File: src/rtl/instruction_fetcher.sv
// instruction_fetcher: PC generation, i_cache fetch, static/BHT next-PC prediction and queue push.
module instruction_fetcher #(
  parameter int          BHT_BITS = 8,
  parameter logic [31:0] RESET_PC = 32'h0
) (
  input  logic        clk,
  input  logic        rst,
  input  logic        rdy,
  output logic        ic_ins_asked,
  output logic [31:0] ic_ins_addr,
  input  logic        ic_ins_rdy,
  input  logic [31:0] ic_ins,
  input  logic        dq_full,
  output logic        dq_ins_valid,
  output logic [31:0] dq_ins,
  output logic [31:0] dq_pc,
  output logic        dq_pred_taken,
  output logic [31:0] dq_pred_pc,
  input  logic        rob_clear,
  input  logic [31:0] rob_new_pc,
  input  logic        bp_upd_valid,
  input  logic [31:0] bp_upd_pc,
  input  logic        bp_upd_taken
);
  typedef enum logic [1:0] {IDLE, WAIT, HOLD, GAP} state_t;
  state_t      state, state_d;
  logic [31:0] pc, pc_d, pend_pc, pend_d, addr_d, ins_d, dpc_d, ppc_d;
  logic        discard, discard_d, asked_d, valid_d, taken_d;
  logic [1:0]  bht [2**BHT_BITS];
  logic [1:0]  bht_rd, bht_cur, bht_nx;
  logic [31:0] j_imm, b_imm, pred_pc;
  logic        is_jal, is_br, pred_taken;
  logic        unused_bits;
  assign unused_bits = &{1'b0, bp_upd_pc[31:BHT_BITS+2], bp_upd_pc[1:0]};
  // The instruction being returned always belongs to ic_ins_addr, which is frozen during WAIT.
  always_comb begin
    is_jal     = ic_ins[6:0] == 7'b1101111;
    is_br      = ic_ins[6:0] == 7'b1100011;
    j_imm      = {{11{ic_ins[31]}}, ic_ins[31], ic_ins[19:12], ic_ins[20], ic_ins[30:21], 1'b0};
    b_imm      = {{19{ic_ins[31]}}, ic_ins[31], ic_ins[7], ic_ins[30:25], ic_ins[11:8], 1'b0};
    bht_rd     = bht[ic_ins_addr[BHT_BITS+1:2]];
    pred_taken = is_jal | (is_br & bht_rd[1]);
    pred_pc    = is_jal ? ic_ins_addr + j_imm : pred_taken ? ic_ins_addr + b_imm : ic_ins_addr + 32'd4;
    bht_cur    = bht[bp_upd_pc[BHT_BITS+1:2]];
    bht_nx     = bp_upd_taken ? (bht_cur == 2'd3 ? 2'd3 : bht_cur + 2'd1)
                              : (bht_cur == 2'd0 ? 2'd0 : bht_cur - 2'd1);
  end
  always_comb begin
    state_d   = state;
    pc_d      = pc;
    pend_d    = pend_pc;
    discard_d = discard;
    asked_d   = ic_ins_asked;
    addr_d    = ic_ins_addr;
    valid_d   = 1'b0;
    ins_d     = dq_ins;
    dpc_d     = dq_pc;
    taken_d   = dq_pred_taken;
    ppc_d     = dq_pred_pc;
    unique case (state)
      IDLE: begin
        if (rob_clear) pc_d = rob_new_pc;
        else begin
          asked_d = 1'b1;
          addr_d  = pc;
          state_d = WAIT;
        end
      end
      WAIT: begin
        if (ic_ins_rdy) begin
          asked_d = 1'b0;
          if (discard || rob_clear) begin
            pc_d      = rob_clear ? rob_new_pc : pend_pc;
            discard_d = 1'b0;
            state_d   = GAP;
          end else begin
            ins_d   = ic_ins;
            dpc_d   = ic_ins_addr;
            taken_d = pred_taken;
            ppc_d   = pred_pc;
            state_d = HOLD;
          end
        end else if (rob_clear) begin
          discard_d = 1'b1;
          pend_d    = rob_new_pc;
        end
      end
      HOLD: begin
        if (rob_clear) begin
          pc_d    = rob_new_pc;
          state_d = IDLE;
        end else if (!dq_full) begin
          valid_d = 1'b1;
          pc_d    = dq_pred_pc;
          state_d = IDLE;
        end
      end
      default: begin
        if (rob_clear) pc_d = rob_new_pc;
        state_d = IDLE;
      end
    endcase
  end
  always_ff @(posedge clk) begin
    if (rst) begin
      state         <= IDLE;
      pc            <= RESET_PC;
      pend_pc       <= '0;
      discard       <= 1'b0;
      ic_ins_asked  <= 1'b0;
      ic_ins_addr   <= '0;
      dq_ins_valid  <= 1'b0;
      dq_ins        <= '0;
      dq_pc         <= '0;
      dq_pred_taken <= 1'b0;
      dq_pred_pc    <= '0;
      for (int i = 0; i < 2**BHT_BITS; i++) bht[i] <= 2'b01;
    end else begin
      dq_ins_valid <= rdy && valid_d;
      if (rdy) begin
        state         <= state_d;
        pc            <= pc_d;
        pend_pc       <= pend_d;
        discard       <= discard_d;
        ic_ins_asked  <= asked_d;
        ic_ins_addr   <= addr_d;
        dq_ins        <= ins_d;
        dq_pc         <= dpc_d;
        dq_pred_taken <= taken_d;
        dq_pred_pc    <= ppc_d;
        if (bp_upd_valid) bht[bp_upd_pc[BHT_BITS+1:2]] <= bht_nx;
      end
    end
  end
endmodule

File: config.mk
export PLATFORM = ihp-sg13g2
export DESIGN_NAME = instruction_fetcher
export DESIGN_NICKNAME = d
export VERILOG_FILES = /design/src/rtl/instruction_fetcher.sv
export SDC_FILE = /design/constraint.sdc
export NUM_CORES = 2
export LEC_CHECK = 0
export CAP_MARGIN = 20
export CORE_MARGIN = 17
export CORE_UTILIZATION = 55
export CTS_CLUSTER_SIZE = 4
export DETAILED_ROUTE_END_ITERATION = 8
export DONT_BUFFER_PORTS = 1
export PLACE_DENSITY = 0.75
export RECOVER_POWER = 50
export SYNTH_ARGS = -nofsm -noshare
export SYNTH_HDL_FRONTEND = slang
export SYNTH_SLANG_ARGS = --single-unit
File: constraint.sdc
create_clock -name clk -period 2.9 [get_ports clk]
set_clock_uncertainty 0.2 [all_clocks]
set_input_delay 0.435 -clock clk [delete_from_list [all_inputs] [get_ports clk]]
set_output_delay 0.435 -clock clk [all_outputs]
set_load 0.02 [all_outputs]
# ---- Word-level counts from Yosys, hierarchy flattened
# Memories as Yosys holds them, arrays and structs flattened. A register that Yosys moved wholly into a read port is not among the register bits.
# Cells that the tools add are included.
dict set report classes {
  add_sub_neg 5
  n_eq_ne 10
  n_mux 38
  bitwise 5
  reduce_logical 15
}
# cell n
set ops {}
lappend ops {{32-bit 2-to-1 mux} 8}
lappend ops {{32-bit adder} 2}
lappend ops {{32-bit one-hot mux with 2 select lines} 1}
lappend ops {{32-bit by 3-bit adder with 32-bit output (second input constant)} 1}
lappend ops {{8-bit 2-to-1 mux} 3}
lappend ops {{1-bit 2-to-1 mux} 16}
lappend ops {{2-bit 2-to-1 mux} 8}
lappend ops {{4-bit AND reduction} 4}
lappend ops {{7-bit equality test (second input constant)} 2}
lappend ops {{2-bit inequality test (second input constant)} 3}
lappend ops {{2-bit one-hot mux with 3 select lines} 1}
lappend ops {{3-bit AND reduction} 2}
lappend ops {{5-bit AND reduction} 1}
lappend ops {{2-bit equality test (second input constant)} 2}
lappend ops {{2-bit logical NOT} 2}
lappend ops {{2-bit nonzero test} 2}
lappend ops {{3-bit inequality test (second input constant)} 1}
lappend ops {{1-bit inverter} 3}
lappend ops {{3-bit nonzero test} 1}
lappend ops {{2-bit by 1-bit adder with 2-bit output (second input constant)} 1}
lappend ops {{2-bit by 1-bit equality test with 1-bit output (second input constant)} 1}
lappend ops {{2-bit by 1-bit inequality test with 1-bit output (second input constant)} 1}
lappend ops {{1-bit one-hot mux with 2 select lines} 1}
lappend ops {{2-bit OR reduction} 1}
lappend ops {{5 further kinds} 5}
dict set report word_totals {
  ff_bits 198
  ram_bits 512
  inputBits 104
  out_inout_bits 131
  mem_count 1
}
# name depth word_bits rd rd_ports_with_merged_regs write_ports line_no
set mem_list {}
lappend mem_list {bht 256 2 2 1 256 29} ;# logic [1:0] bht [2**BHT_BITS];

# ---- Longest topological paths before layout
dict set report logic_depth {
  ltp_word 6
  ltp_mapped 18
}

# ---- Least setup slack after synthesis
# Ideal clock, no wire load.
dict set report synth_timing {
  kind {input to register}
  start {input ic_ins[22]}
  end {register dq_pred_pc[23]}
  arrival_time_ns 2.263
  t_required_ns 2.576
  slack_ns 0.313
  path_stages 17
  path_buffers 5
  cell_sequence {buf_8 -> a22oi_1 -> or4_1 -> buf_4 -> a221oi_1 -> buf_4 -> nor4_2 -> or4_1 -> buf_4 -> nor2_2 -> a21o_2 -> and3_1 -> buf_8 -> mux2_1 -> xnor2_1 -> a221oi_1 -> nor2_1}
}
dict set report synth_via {
  elab_chain_len 2
}
# item line_no
set synth_lines {}
lappend synth_lines {{start, declared} 12} ;# input logic [31:0] ic_ins,
lappend synth_lines {{32-bit adder} 43} ;# pred_pc = is_jal ? ic_ins_addr + j_imm : pred_taken ? ic_ins_addr + b_imm : ic_ins_addr + 32'd4;
lappend synth_lines {{32-bit 2-to-1 mux} 43}
lappend synth_lines {{end signal, assigned} 130} ;# dq_pred_pc <= ppc_d;
lappend synth_lines {{end, declared} 18} ;# output logic [31:0] dq_pred_pc,
# No other way between the ends.
# A chain may end at the register's enable or synchronous reset.

==> results by group <==
Run status
  • Outcome: finished with violations
  • Violated checks: max-capacitance violations, max-fanout violations

Global route
  • Largest net degree at the start of global routing: 700
  • Antenna violations before repair: 1
  • Routing usage on Metal4: 1.36%
  • Grt total ovfl: 0
  • Metal3 Resource Use GR: 20.5%
  • Overall Global Routing Usage: 13.6%
  • Metal2 Use GR: 34.0%
  • Global routing's busiest layer: Metal2
  • Vias in the first global route: 34300
  • First-pass GRT wire length: 264 mm

Floorplanning
  • Die H: 406 microns
  • Core Rows: 97
  • Initial Util: 55.9%
  • Total Die Area: 165000 sq um
  • Io pins: 235
  • Well Taps: 0
  • Die W: 406 microns
  • Core area: 136000 sq um

Route
  • Via count: 35600
  • Remaining DRCs: 0
  • Vias/cell: 6.79
  • Antenna-violating nets left: 0
  • DR WL/cell: 34.4 microns
  • DRT Pass-1 Iters: 8
  • Initial drt markers: 3019
  • Post-Route WL: 180 mm

Finish
  • Commonest non-fill, non-tap cell in the layout: tiehi
  • Most frequent cells in the layout: tiehi (717), dfrbpq_1 (716), nand2_1 (674)
  • Nets: 5322
  • Area delta synth->final: 23.0%
  • Share of layout cells above drive strength 1: 7.97%
  • Final Instance Area: 93700 sq um

Placement
  • DP Area: 81800 sq um
  • Buffers added on ports: 0
  • Dpl hpwl: 121 mm
  • RePlAce Congestion: 0.506

Pwr
  • Leak: 3460 nW
  • Pwr Density: 327 nW/um^2
  • Total power draw: 30.6 mW
  • IR drop worst, VDD: 26.9 mV

Setup path
  • Reg-to-reg critical path endpoint: dq_pred_pc[22]$_SDFFE_PP0P_
  • Worst EP arrival: 2.87 ns
  • Crit path required time: 2.97 ns
  • Worst-path maximum fanout: 25
  • CP most frequent cell: buf_1
  • Worst Setup Start Kind: input port
  • Critical path class: in -> reg
  • Reg2Reg Depth: 15
  • CP Capture Type: register
  • Family with the most delay on the worst path: buffers and inverters
  • Worst R2R Setup Slack: 0.1 ns
  • CP cell instances: dlygate4sd3_1 > nor2b_1 > buf_1 > nand4_1 > buf_1 > nor2_1 > buf_1 > nand2_1 > o21ai_1 > o21ai_1
  • Max stage delay on crit path: 0.73 ns
  • Slowest-stage cell, CP: dlygate4sd3_1
  • CP bufs+invs: 4

Clock network
  • CTS tree: built
  • Latest clock arrival within the worst-skew pair: 0.41 ns
  • Clk pin slew, worst setup/hold paths: 0.02 ns
  • H-tree depth: 5
  • Total clock buffers created by CTS: 229
  • Clock Tree Buf Depth: 4
  • Count of clock tree sinks: 717
  • Root buffer cell: buf_16

Synth
  • Register area share after synthesis: 46.1%
  • Post-Syn Instances: 4237
  • Post-synthesis xor/xnor area fraction: 1.14%
  • Syn Area/Cell: 18.0 sq um
  • Mapped Area: 76200 sq um
  • Post-synthesis compound-gate area fraction: 12.9%
  • Netlist cell types: 37
  • Simple logic cell fraction of the synthesized area: 14.9%
  • Largest family of logic cells by synthesized area: multiplexers
  • #FFs+latches synth: 717
  • Yosys warns: 1
  • Post-synthesis mux area share: 18.6%

Timing
  • Slew Viols, Final: 0
  • Min Tclk post-route: 2.80 ns
  • Achievable Freq: 357 MHz
  • Final setup vio count: 0
  • Slew headroom: 29.9%
  • Final Hold Viols: 0
  • Max-fanout violation count: 5
  • Unrepaired setup endpoints after global routing: no
  • Final period util: 96.7%
  • Hold slack final: 0.0460 ns
  • Least-Margin Pin Slew: 1.76 ns

Hold path
  • WHS Endpoint: dq_pred_pc[12]$_SDFFE_PP0P_
  • Worst Hold Class: in -> reg
  • Min-delay src: rst
  • Hold Crit Depth: 3

Job
  • Max-Cap Viols: 1
-- sequential cells by signal (all words and copies together) (netlist names), 2 cells and up, named ones only --
name and count:
bht 512, dq_ins 32, dq_pc 32, ic_ins_addr 32, pc 32, pend_pc 32
dq_pred_pc 31, state 2
-- tightest hold or removal path: stages --
cell	delay [ns]
nor3_1	0.04
nand3_1	0.05
nand3_1	0.08
-- timing repair --
item,4_1_cts,5_1_grt
gates resized for setup,1,15
pin swaps,0,5
endpoints found under the hold margin,74,79
hold buffers,73,5
endpoints found under the setup margin,1,28
setup buffers,0,4
-- power by group --
part           internal [mW]  switching, mW  total (mW)
Clock                   12.0           4.33        16.4
Sequential              13.0         0.0449        13.0
Combinational          0.569          0.657        1.23
Total                   25.6           5.03        30.6
-- per-layer routing --
layer / up-vias / wire length [microns]
Metal3: 1723 / 75400
Metal2: 16800 / 90200
Metal1: 17000 / -
Metal5: - / 826
Metal4: 44 / 13900
-- cells in the mapped netlist --
cell | count | area (sq um)
a21o_1 | 24 | 305
a21o_2 | 1 | 14.5
a21oi_1 | 238 | 2160
a21oi_2 | 4 | 58.1
a221oi_1 | 55 | 798
a22oi_1 | 92 | 998
and2_1 | 23 | 209
and3_1 | 11 | 140
and4_1 | 9 | 131
buf_1 | 290 | 2100
buf_16 | 3 | 136
buf_2 | 79 | 717
buf_4 | 99 | 1440
buf_8 | 10 | 236
dfrbpq_1 | 717 | 35100
inv_1 | 46 | 250
mux2_1 | 300 | 5440
mux4_1 | 228 | 8690
nand2_1 | 674 | 4890
nand2b_1 | 26 | 236
nand3_1 | 43 | 390
nand3b_1 | 4 | 50.8
nand4_1 | 21 | 229
nor2_1 | 197 | 1430
nor2_2 | 4 | 43.5
nor2b_1 | 273 | 2480
nor3_1 | 54 | 490
nor3_2 | 4 | 65.3
nor4_1 | 9 | 98.0
nor4_2 | 7 | 152
o21ai_1 | 605 | 5490
or2_1 | 14 | 127
or3_1 | 4 | 50.8
or4_1 | 8 | 116
tiehi | 1 | 7.26
xnor2_1 | 40 | 581
xor2_1 | 20 | 290
-- logic make-up (layout without fill, tap and decap cells) --
group,Yosys count,in the layout
AO/OA/AOI/OAI,1019,1019
buffers and inverters,527,804
AND/OR/NAND/NOR,1385,1385
XOR/XNOR,60,60
other,1,728
multiplexers,528,528
flip-flops,717,717
-- per-stage QoR --
| stage | utilization, % | setup WS (ns) | setup TNS (ns) | cells |
|---|---|---|---|---|
| finish | 68.8 | 0.0952 | 0 | 5241 |
| global route | 68.7 | 0.000290 | 0 | 5230 |
| CTS | 69.0 | 0.00711 | 0 | 5220 |
| detailed placement | 60.1 | -0.161 | -40.45 | 4904 |
| global placement | 60.1 | -0.200 | -61.84 | 4902 |
| floorplan | - | 0.313 | 0 | 4953 |
-- how the worst max path moves through the flow --
stage	cells past startpoint	from	endpoint
final	10	rst	bht[75][0]$_SDFFCE_PN1P_
after CTS	14	register	dq_pred_pc[4]$_SDFFE_PP0P_
after global routing	15	register	dq_pred_pc[4]$_SDFFE_PP0P_
after detailed placement	15	bp_upd_pc[2]	bht[64][1]$_SDFFCE_PN0P_
after global placement	15	bp_upd_pc[2]	bht[71][1]$_SDFFCE_PN0P_
after floorplan	17	ic_ins[22]	dq_pred_pc[23]$_SDFFE_PP0P_
-- layout make-up --
type / instances / area (sq um)
antenna: 11 / 59.9
multi-input combinational: 2992 / 36200
clock inverter: 2 / 12.7
timing repair buffer: 515 / 5940
clock buffer: 241 / 10900
fill: 5792 / 42500
tie: 717 / 5200
inverter: 46 / 250
sequential: 717 / 35100
No activity file was read; power rests on OpenSTA's default activity.
